`config.mk`:
```
export PLATFORM = asap7
export DESIGN_NAME = spl_rx
export DESIGN_NICKNAME = d
export VERILOG_FILES = /design/src/rtl/spl_rx.sv
export SDC_FILE = /design/constraint.sdc
export NUM_CORES = 1
export LEC_CHECK = 0
export BUFFER_PORTS_ARGS = -buffer_cell BUFx2_ASAP7_75t_R
export CORE_AREA = 1 1 12.4 12.6
export CORNER = BC
export CTS_BUF_LIST = BUFx8_ASAP7_75t_R
export CTS_CLUSTER_SIZE = 40
export DETAILED_ROUTE_END_ITERATION = 10
export DIE_AREA = 0 0 13.4 13.6
export GPL_ROUTABILITY_DRIVEN = 0
export MAX_ROUTING_LAYER = M5
export PLACE_DENSITY = 0.58
export RECOVER_POWER = 25
export SETUP_SLACK_MARGIN = 30.0
export SYNTH_ARGS = -nofsm -noshare
export SYNTH_HDL_FRONTEND = slang
export SYNTH_SLANG_ARGS = --single-unit
```
`constraint.sdc`:
```
# times in ps, capacitances in fF
create_clock -name clk -period 245 [get_ports clk]
set_input_delay 24.5 -clock clk [delete_from_list [all_inputs] [get_ports clk]]
set_output_delay 24.5 -clock clk [all_outputs]
set_load 5 [all_outputs]
```
`src/rtl/spl_rx.sv`:
```
// spl_rx: receiver for the serial LED transmitter link.
// Ports: clk, rst (sync, active-low); led_clk, led_sout, led_clrn, LED_PEN
// asynchronous serial inputs; P_Data last good frame, frame_valid pulse,
// frame_err sticky error, bit_cnt bits in current frame, busy frame active.
module spl_rx #(
    parameter int WIDTH       = 32,
    parameter int SYNC_STAGES = 2
) (
    input  logic                     clk,
    input  logic                     rst,
    input  logic                     led_clk,
    input  logic                     led_sout,
    input  logic                     led_clrn,
    input  logic                     LED_PEN,
    output logic [WIDTH-1:0]         P_Data,
    output logic                     frame_valid,
    output logic                     frame_err,
    output logic [$clog2(WIDTH):0]   bit_cnt,
    output logic                     busy
);

    localparam int CW = $clog2(WIDTH) + 1;
    localparam logic [CW-1:0] CNT_ONE  = CW'(1);
    localparam logic [CW-1:0] CNT_FULL = CW'(WIDTH);
    // Pin order {LED_PEN, led_clrn, led_sout, led_clk}; idle levels.
    localparam logic [3:0] PIN_IDLE = 4'b0100;

    typedef enum logic [1:0] {
        IDLE  = 2'd0,
        SHIFT = 2'd1,
        FULL  = 2'd2
    } state_e;

    logic [3:0]       sync_q [SYNC_STAGES];
    logic             lclk_dly_q;
    logic             pen_dly_q;

    state_e           state_q, state_d;
    logic [CW-1:0]    cnt_q, cnt_d;
    logic [WIDTH-1:0] shreg_q, shreg_d;
    logic [WIDTH-1:0] pdata_q, pdata_d;
    logic             valid_q, valid_d;
    logic             err_q, err_d;
    logic             first_q, first_d;

    logic lclk_s, sout_s, clrn_s, pen_s;
    logic shift_ev, latch_ev;

    assign lclk_s = sync_q[SYNC_STAGES-1][0];
    assign sout_s = sync_q[SYNC_STAGES-1][1];
    assign clrn_s = sync_q[SYNC_STAGES-1][2];
    assign pen_s  = sync_q[SYNC_STAGES-1][3];

    assign shift_ev = lclk_s & ~lclk_dly_q;
    assign latch_ev = pen_s & ~pen_dly_q;

    always_ff @(posedge clk) begin
        if (!rst) begin
            for (int i = 0; i < SYNC_STAGES; i++) begin
                sync_q[i] <= PIN_IDLE;
            end
            lclk_dly_q <= 1'b0;
            pen_dly_q  <= 1'b0;
        end else begin
            sync_q[0] <= {LED_PEN, led_clrn, led_sout, led_clk};
            for (int i = 1; i < SYNC_STAGES; i++) begin
                sync_q[i] <= sync_q[i-1];
            end
            lclk_dly_q <= lclk_s;
            pen_dly_q  <= pen_s;
        end
    end

    always_ff @(posedge clk) begin
        if (!rst) begin
            state_q <= IDLE;
            cnt_q   <= '0;
            shreg_q <= '0;
            pdata_q <= '0;
            valid_q <= 1'b0;
            err_q   <= 1'b0;
            first_q <= 1'b1;
        end else begin
            state_q <= state_d;
            cnt_q   <= cnt_d;
            shreg_q <= shreg_d;
            pdata_q <= pdata_d;
            valid_q <= valid_d;
            err_q   <= err_d;
            first_q <= first_d;
        end
    end

    always_comb begin
        state_d = state_q;
        cnt_d   = cnt_q;
        shreg_d = shreg_q;
        pdata_d = pdata_q;
        valid_d = 1'b0;
        err_d   = err_q;
        first_d = first_q;
        if (!clrn_s) begin
            state_d = IDLE;
            cnt_d   = '0;
            shreg_d = '0;
        end else begin
            // Latch is resolved first so a coincident shift sees the
            // pre-shift register and opens a fresh frame.
            if (latch_ev) begin
                if (state_q == FULL) begin
                    pdata_d = shreg_q;
                    valid_d = 1'b1;
                    if (first_q) begin
                        err_d = 1'b0;
                    end
                end else begin
                    err_d = 1'b1;
                end
                first_d = 1'b0;
                state_d = IDLE;
                cnt_d   = '0;
            end
            if (shift_ev) begin
                shreg_d = {shreg_q[WIDTH-2:0], sout_s};
                unique case (state_d)
                    IDLE: begin
                        state_d = SHIFT;
                        cnt_d   = CNT_ONE;
                    end
                    SHIFT: begin
                        cnt_d = cnt_q + CNT_ONE;
                        if (cnt_d == CNT_FULL) begin
                            state_d = FULL;
                        end
                    end
                    FULL: begin
                        err_d = 1'b1;
                    end
                    default: begin
                        state_d = IDLE;
                        cnt_d   = '0;
                    end
                endcase
            end
        end
    end

    assign P_Data      = pdata_q;
    assign frame_valid = valid_q;
    assign frame_err   = err_q;
    assign bit_cnt     = cnt_q;
    assign busy        = (state_q != IDLE);

endmodule

```
==> summary.txt, run 1 <==
Yosys
  • Mean Syn Cell Area: 0.131 µm²
  • Top cells by area, synth: DFFHQNx1 (49%), OA211x2 (17%), INVx1 (6.8%), NAND2x1 (6.6%), AO21x1 (5.7%)
  • Mapped Cells: 385
  • Post-synth net total: 391
  • Distinct cells, synth: 25
  • Synthesized cell area: 50.5 µm²
  • Cell taking the most area after synthesis: DFFHQNx1
  • Seq/Total Area, Yosys: 49.1%
  • Synth Register Bits: 85
  • Synth top area share: 49.1%
  • Count leader, synth: DFFHQNx1
  • Commonest cells post-synth: DFFHQNx1 (85), INVx1 (79), OA211x2 (72)
  • Async set or reset register ratio after synthesis: 0%
  • Main synth FF type: DFFHQNx1
  • Warnings from Yosys: 1

Global routing
  • Largest net degree at the start of global routing: 51
  • Total grt overflow: 0
  • GRT Total Usage: 7.61%
  • Number of global-route vias before repair: 3111
  • First-pass GRT wire length: 1.37 mm

Floorplan
  • Chip width: 13.4 µm
  • Io pins: 47
  • Floorplan row count: 42
  • Die area: 182 µm²
  • Core footprint: 129 µm²
  • Initial Utilization: 39.3%
  • Die H: 13.6 µm

Critical path
  • Critical-path cell list: INVx2 > OR5x2 > BUFx6f > NAND2x1 > OA211x2
  • Critical Path Stages: 5
  • CP Launch Type: flop
  • CP delay by family, top: simple AND/OR/NAND/NOR gates
  • Critical path class: flop to flop
  • Crit path buf inv count: 2
  • CP max stage delay: 54 ps
  • Required @ worst endpoint: 278 ps
  • Worst Setup End Kind: flop
  • Worst reg2reg path depth: 5
  • Crit path max fanout: 50
  • Worst EP arrival: 229 ps
  • Slowest cell on crit path: DFFHQNx1

Clocking
  • Clock tree buffer depth: 2
  • H-Tree Depth: 3
  • Clk slew on worst S/H paths: 14 ps
  • Num CTS Buffers: 9
  • CTS tree: built
  • Later-pin clock latency in the skew report: 42 ps
  • CTS Root Cell: BUFx8
  • Post-CTS Setup Repair Bufs: 0
  • CTS Sinks: 85

STA
  • Period Utilization, post-route: 79.9%
  • Final hold viol count: 0
  • Fin Clk Skew: 3.05 ps
  • Min Tclk post-route: 196 ps
  • RSZ-0062 raised after global routing: false
  • Final setup viols: 0
  • Setup_tns: 0 ps
  • Worst-Margin Slew: 103 ps
  • Worst hold slack: 5.21 ps
  • Pins over their slew limit: 0
  • Fmax: 5110 MHz
  • Worst slew margin: 67.8%

Power
  • Final Power: 1.03 mW
  • Worst vdd ir: 4920 µV
  • Power Dens Cells: 18000 nW/µm²
  • Leakage: 37.3 nW

Route
  • DRT Pass-1 Iters: 3
  • Detailed-route via count: 3278
  • M4 WL: 50 µm
  • Post-Route WL: 824 µm
  • DRC viols: 0
  • Via-per-instance ratio: 6.38
  • DRT M2 WL: 370 µm
  • Drt initial violations: 82
  • Routed wire length per instance: 1.60 µm
  • WL M3: 375 µm
  • Post-route antenna net violation count: 0

Final layout
  • Layout area overhead: 13.6%
  • # diodes: 0
  • Layout Nets: 431
  • Fill count: 669
  • Fraction of layout cells with a size suffix above 1: 37.7%

Hold path
  • Worst min path class: input pin to flop
  • Hold Path Depth: 3

Placed design
  • Number of port buffers: 46
  • HPWL after DPL: 516 µm

Run status
  • Status: finished clean

Flow run
  • Max Cap Violations: 0
==> logic make-up (layout without fill, tap and decap cells) <==
logic type | Yosys count | after routing | synth area share [%]
AOI/OAI and AO/OA | 118 | 118 | 25.7
buffers and inverters | 108 | 153 | 12.0
DFF | 85 | 85 | 49.1
and+or+nand+nor | 74 | 74 | 13.3
==> power breakdown <==
group	switching (mW)	total, mW	leakage (nW)	internal [mW]
Combinational	0.0362	0.0668	21.4	0.0306
Sequential	0.00567	0.545	13.9	0.539
Clock	0.205	0.423	2.08	0.219
==> sequential cells by signal (all words and copies together), names as in the netlist <==
name,cells
P_Data,32
bit_cnt,6
first_q,1
frame_err,1
frame_valid,1
lclk_dly_q,1
pen_dly_q,1
shreg_q,32
state_q,2
sync_q,8
==> final timing paths <==
path	start	to	slack [ps]
max	state_q[0]	P_Data[4]	49
min	led_clk	sync_q[0][0]	5
max reg2reg	state_q[0]	P_Data[4]	49
min reg2reg	sync_q[0][2]	sync_q[0][6]	31
==> tightest hold or removal path, stage by stage <==
cell,delay (ps)
BUFx2,10
BUFx2,12
AND2x2,12
==> area by class of cell <==
| type | instances | area (µm²) | share of cell area, % |
|---|---|---|---|
| Tap cell | 84 | 2.45 | 4.27 |
| Clock inverter | 5 | 0.714 | 1.25 |
| Clock buffer | 11 | 1.92 | 3.35 |
| Inverter | 80 | 3.51 | 6.12 |
| Timing Repair Buffer | 57 | 4.29 | 7.47 |
| Multi-Input combinational cell | 192 | 19.7 | 34.3 |
| Sequential cell | 85 | 24.8 | 43.2 |
==> cells in the final DEF (no fill, tap or decap) <==
master,netlist,layout
INVx6,0,1
OR5x1,2,1
OA21x2,3,3
AO32x1,2,2
OR4x1,2,2
BUFx2,22,52
NOR2x1,7,7
AO221x1,4,4
AOI21x1,1,1
OA211x2,72,72
BUFx8,0,11
AND2x2,8,8
AO21x1,33,33
OR2x2,3,3
INVx1,79,79
OAI21x1,2,2
DFFHQNx1,85,85
INVx5,0,1
OR3x1,3,3
BUFx3,3,4
OA31x2,1,1
BUFx6f,1,1
NAND2x1,38,38
INVx2,1,1
OR5x2,0,1
INVx4,0,2
AND3x1,4,4
CKINVDCx5p33,0,1
AND5x1,3,3
AND4x1,4,4
==> per-stage QoR <==
step	util [%]	instances	setup slack (ps)	area (µm²)
final	44.6	514	49.2	57.4
after global routing	44.6	514	51.5	57.4
after CTS	44.6	514	60.9	57.4
after detailed placement	42.4	494	55.3	54.5
after global placement	42.4	494	59.0	54.5
after floorplan	-	385	71.7	50.5
==> timing repair <==
action	in CTS	in global routing
endpoints found under the setup margin	0	0
hold buffers	4	0
gates resized for setup	0	0
endpoints found under the hold margin	4	0
==> per-layer routing <==
metal	up-vias	GRT usage, %	share of wire (%)
M1	1367	-	-
M2	1746	13.2	45
M3	134	11.1	46
M4	31	2.24	6.1
M5	0	2.17	3.4
M6	0	-	0
M7	-	-	0
No activity file was read; power rests on OpenSTA's default activity.
==> run 2: changes to the inputs <==
- PLACE_DENSITY: 0.58 -> 0.6
- clock period: 245 -> 170 ps (I/O delays scaled with it)
==> run 2 against run 1 <==
Utilization rose by 3.8 points. Sequential cell count stayed put. Cell area is 8.6% higher. Non-clock buffer count up 37. Maximum frequency is 18% higher. Routed wire length increased by 10%. Setup slack lost 45 ps. Via count increased by 6.3%. Sequential share of layout area fell by 3.4 points. Critical path type unchanged.
==> summary.txt, run 2 (synthesized netlist as in run 1, its figures left out) <==
Route
  • Post-Route WL: 907 µm
  • DRC viols: 0
  • DRT Pass-1 Iters: 4
  • Drt initial violations: 165
  • Post-route antenna net violation count: 0
  • Detailed-route via count: 3484
  • Routed wire length per instance: 1.64 µm
  • Via-per-instance ratio: 6.31

STA
  • Final setup viols: 0
  • Worst-Margin Slew: 60.5 ps
  • Min Tclk post-route: 166 ps
  • Setup_tns: 0 ps
  • Post-route setup slack: 4.49 ps
  • Fin Clk Skew: 2.58 ps
  • Worst slew margin: 81.1%
  • Worst hold slack: 10.5 ps
  • RSZ-0062 raised after global routing: true
  • Final hold viol count: 0
  • Period Utilization, post-route: 97.4%
  • Pins over their slew limit: 0
  • Fmax: 6040 MHz

Floorplan
  • Core footprint: 129 µm²
  • Die H: 13.6 µm
  • Chip width: 13.4 µm
  • Floorplan row count: 42
  • Io pins: 47
  • Initial Utilization: 39.3%
  • Die area: 182 µm²

Clocking
  • CTS tree: built
  • Clk slew on worst S/H paths: 13 ps
  • Clock tree buffer depth: 2
  • H-Tree Depth: 3
  • Later-pin clock latency in the skew report: 42 ps
  • Num CTS Buffers: 9
  • CTS Root Cell: BUFx8
  • CTS Sinks: 85

Critical path
  • Critical path class: flop to flop
  • Crit path max fanout: 8
  • Worst r2r src: pen_dly_q
  • Worst Setup End Kind: flop
  • R2R Setup Slk: 4 ps
  • CP Launch Type: flop
  • Required @ worst endpoint: 203 ps
  • Worst reg2reg path depth: 6
  • Worst EP arrival: 199 ps
  • RR Endpoint: P_Data[19]

Hold path
  • Worst min path class: input pin to flop
  • Hold Path Depth: 4
  • Hold_sp: LED_PEN
  • Hold endpoint: sync_q[0][3]

Global routing
  • Number of global-route vias before repair: 3137
  • Total grt overflow: 0
  • GRT Total Usage: 7.83%
  • Largest net degree at the start of global routing: 35
  • First-pass GRT wire length: 1.41 mm

Power
  • Worst vdd ir: 6560 µV
  • Leakage: 44.9 nW
  • Power Dens Cells: 24000 nW/µm²

Placed design
  • Pre-CTS setup slack: 0.521 ps
  • Number of port buffers: 46
  • HPWL after DPL: 572 µm

Final layout
  • Layout area overhead: 23.3%
  • Fraction of layout cells with a size suffix above 1: 45.1%
  • Commonest non-fill, non-tap cell in the layout: DFFHQNx1
  • # diodes: 0
  • Layout Nets: 469
  • Most frequent cells in the layout: DFFHQNx1 (83), INVx1 (75), OA211x2 (73)

Run status
  • Status: finished clean

Flow run
  • Max Cap Violations: 0
[run 2: cell count changes in the layout (fill, tap and decap cells not counted), moves of 3 or more]
cell,change
BUFx3,+23
INVx2,+6
BUFx6f,+12
AND5x1,-3
INVx1,-4
AND5x2,+3
[run 2: how the worst max path moves through the flow]
stage	end	slack, ps	startpoint	depth (start not counted)
after floorplan	P_Data[4]	0.6	pen_dly_q	6
after global placement	P_Data[19]	4	pen_dly_q	5
after detailed placement	P_Data[21]	0.5	pen_dly_q	5
after CTS	P_Data[15]	7	pen_dly_q	5
after global routing	P_Data[13]	0.6	pen_dly_q	6
final	P_Data[19]	4	pen_dly_q	6
[run 2: worst max-delay path, stage by stage (launching register included)]
cell and delay [ps]:
DFFHQNx1 40, INVx1 10, OR5x2 44, BUFx6f 18
BUFx6f 16, NAND2x1 8, OA211x2 20
[run 2: layer usage]
metal / up-vias / wire length, µm / track usage [%]
M7: - / 0 / -
M3: 161 / 414 / 11.2
M2: 1841 / 396 / 13.5
M5: 0 / 35 / 2.73
M1: 1446 / - / -
M4: 36 / 62 / 2.02
M6: 0 / 0 / -
[run 2: what timing repair did]
| action | 4_1_cts | 5_1_grt |
|---|---|---|
| pin swaps | 4 | 8 |
| gates resized for setup | 18 | 21 |
| endpoints found under the setup margin | 70 | 80 |
| setup buffers | 6 | 13 |
| hold buffers | 7 | 1 |
| cloned | 0 | 4 |
| hold endpoints to repair | 4 | 1 |
[run 2: layout make-up]
cell class	count	area, µm²
inverters	80	3.59
flip-flops and latches	85	24.8
repair buffers	94	8.57
multi-input cells	193	20.5
well taps	84	2.45
clock inverters	4	0.248
fillers	659	66.3
clock buffers	12	2.10
[run 2: power by group]
group          internal (mW)  switching (mW)
combinational         0.0586          0.0595
sequential             0.778         0.00698
clock                  0.326           0.266
[run 2: metrics by stage]
step	area, µm²	cells	power (mW)	util (%)
2_1_floorplan	51.4	385	0.899	-
3_3_place_gp	56.0	505	0.911	43.6
3_5_place_dp	56.0	505	0.912	43.6
4_1_cts	60.1	534	1.50	46.7
5_1_grt	62.3	552	1.53	48.4
6_report	62.3	552	1.50	48.4
==> run 3: changes to the inputs <==
- CELL_PAD_IN_SITES_DETAIL_PLACEMENT: default -> 1
- CELL_PAD_IN_SITES_GLOBAL_PLACEMENT: default -> 1
- PLACE_DENSITY: 0.6 -> 0.73
- SKIP_CTS_REPAIR_TIMING: default -> 1
==> run 3 against run 2 <==
First-iteration DRC count decreased by 40%. Die area unchanged. Clock-buffer cell count decreased by 3. Critical path depth decreased by 1. Non-clock buffer count decreased by 14. Register-to-register slack got worse by 3 ps. Clock skew decreased by 0.073 ps. Hold slack got worse by 9.3 ps. Global-route usage increased by 0.14 points. Setup slack got worse by 3.2 ps. Sequential share of layout area increased by 1.3 points. Clock power decreased by 8.8%.
==> summary.txt, run 3 (synthesized netlist as in run 1, its figures left out) <==
Power
  • Clk pwr share: 37.7%
  • Combinational share of power: 7.7%
  • Leakage: 41.7 nW
  • Power Internal: 1.09 mW
  • Power Dens Cells: 23800 nW/µm²
  • P_sw: 0.347 mW
  • Worst vdd ir: 6000 µV
  • Sw Share: 24.1%
  • Seq pwr share: 54.6%

Route
  • Post-route antenna net violation count: 0
  • DRC viols: 0
  • DRT Pass-1 Iters: 2
  • Routed wire length per instance: 1.67 µm
  • Post-Route WL: 895 µm
  • Detailed-route via count: 3415
  • Via-per-instance ratio: 6.36
  • Drt initial violations: 99

Floorplan
  • Core footprint: 129 µm²
  • Floorplan row count: 42
  • Die area: 182 µm²
  • Chip width: 13.4 µm
  • Io pins: 47
  • Die H: 13.6 µm
  • Initial Utilization: 39.3%

STA
  • Min Tclk post-route: 169 ps
  • Pins over their slew limit: 0
  • Fin Clk Skew: 2.50 ps
  • Worst-Margin Slew: 66.4 ps
  • RSZ-0062 raised after global routing: true
  • Final setup viols: 0
  • Period Utilization, post-route: 99.2%
  • Worst hold slack: 1.17 ps
  • Final hold viol count: 0
  • Fmax: 5930 MHz
  • Setup_tns: 0 ps
  • Worst slew margin: 79.2%

Final layout
  • Fraction of layout cells with a size suffix above 1: 43.7%
  • # diodes: 0
  • Commonest non-fill, non-tap cell in the layout: DFFHQNx1
  • Post-Route Utilization: 46.9%
  • Layout Nets: 454
  • Most frequent cells in the layout: DFFHQNx1 (83), INVx1 (74), OA211x2 (72)
  • Layout area overhead: 19.5%

Critical path
  • Worst r2r src: pen_dly_q
  • Critical path class: flop to flop
  • R2R Setup Slk: 1 ps
  • Worst EP arrival: 202 ps
  • CP startpoint: pen_dly_q
  • Slowest cell on crit path: OR5x2
  • Crit path max fanout: 19
  • Required @ worst endpoint: 203 ps
  • CP max stage delay: 50 ps
  • Worst Setup End Kind: flop
  • CP Launch Type: flop
  • Critical-path cell list: INVx1 > OR5x2 > BUFx6f > NAND2x1 > OA211x2

Global routing
  • Total grt overflow: 0
  • First-pass GRT wire length: 1.45 mm
  • Number of global-route vias before repair: 3203
  • GRT Total Usage: 7.96%
  • Largest net degree at the start of global routing: 44

Clocking
  • Later-pin clock latency in the skew report: 41 ps
  • CTS tree: built
  • CTS Root Cell: BUFx8
  • CTS Sinks: 85
  • Num CTS Buffers: 9
  • Clock tree buffer depth: 2
  • Clk slew on worst S/H paths: 14 ps
  • H-Tree Depth: 3

Hold path
  • Hold_sp: led_clrn
  • Worst min path class: input pin to flop

Run status
  • Status: finished clean

Flow run
  • Max Cap Violations: 0

Placed design
  • HPWL after DPL: 593 µm
  • Number of port buffers: 46
run 3: cell types whose count changed in the layout (fill, tap and decap cells not counted), moves of 2 or more:
| cell | previous run | this run |
|---|---|---|
| BUFx2 | 52 | 48 |
| BUFx3 | 27 | 22 |
| BUFx6f | 13 | 8 |
| BUFx8 | 12 | 9 |
| INVx3 | 2 | 4 |
| INVx5 | 0 | 2 |
run 3: layout make-up:
class	count	area [µm²]
flip-flops and latches	85	24.8
fillers	835	68.2
clock buffers	9	1.57
clock inverters	7	0.510
repair buffers	80	6.97
multi-input cells	192	20.4
inverters	80	3.63
well taps	84	2.45
run 3: power groups by stage:
stage / Clock, mW / Sequential (mW) / Combinational [mW]
floorplan: 0 / 0.809 / 0.0898
global placement: 0 / 0.809 / 0.101
detailed placement: 0 / 0.809 / 0.103
CTS: 0.547 / 0.785 / 0.103
global route: 0.567 / 0.785 / 0.117
finish: 0.541 / 0.785 / 0.111
run 3: final timing paths:
path	end	depth (start not counted)
worst max-delay path	P_Data[28]	5
worst min-delay path	sync_q[0][2]	3
worst max register to register	P_Data[28]	5
worst min register to register	sync_q[0][6]	1
run 3: metal layers:
layer / share of wire [%] / global-route usage, % / wire [µm]
M2: 43 / 13.9 / 386
M3: 48 / 11.8 / 432
M5: 3.0 / 2.24 / 27
M6: 0 / - / 0
M4: 5.5 / 1.98 / 49
M7: 0 / - / 0
run 3: per-stage QoR:
stage | std cells | power (mW) | instance area (µm²) | setup slack [ps]
2_1_floorplan | 385 | 0.899 | 51.4 | 0.644
3_3_place_gp | 505 | 0.910 | 56.1 | 2.49
3_5_place_dp | 505 | 0.912 | 56.1 | -0.582
4_1_cts | 521 | 1.44 | 58.2 | 0.406
5_1_grt | 537 | 1.47 | 60.3 | -2.42
6_report | 537 | 1.44 | 60.3 | 1.31
run 3: worst max-delay path: cells and delay by family, from the launching register on:
family,cells,cell delay (ps)
AO/OA/AOI/OAI,1,20
buffers and inverters,2,33
flip-flops,1,40
AND/OR/NAND/NOR,2,61
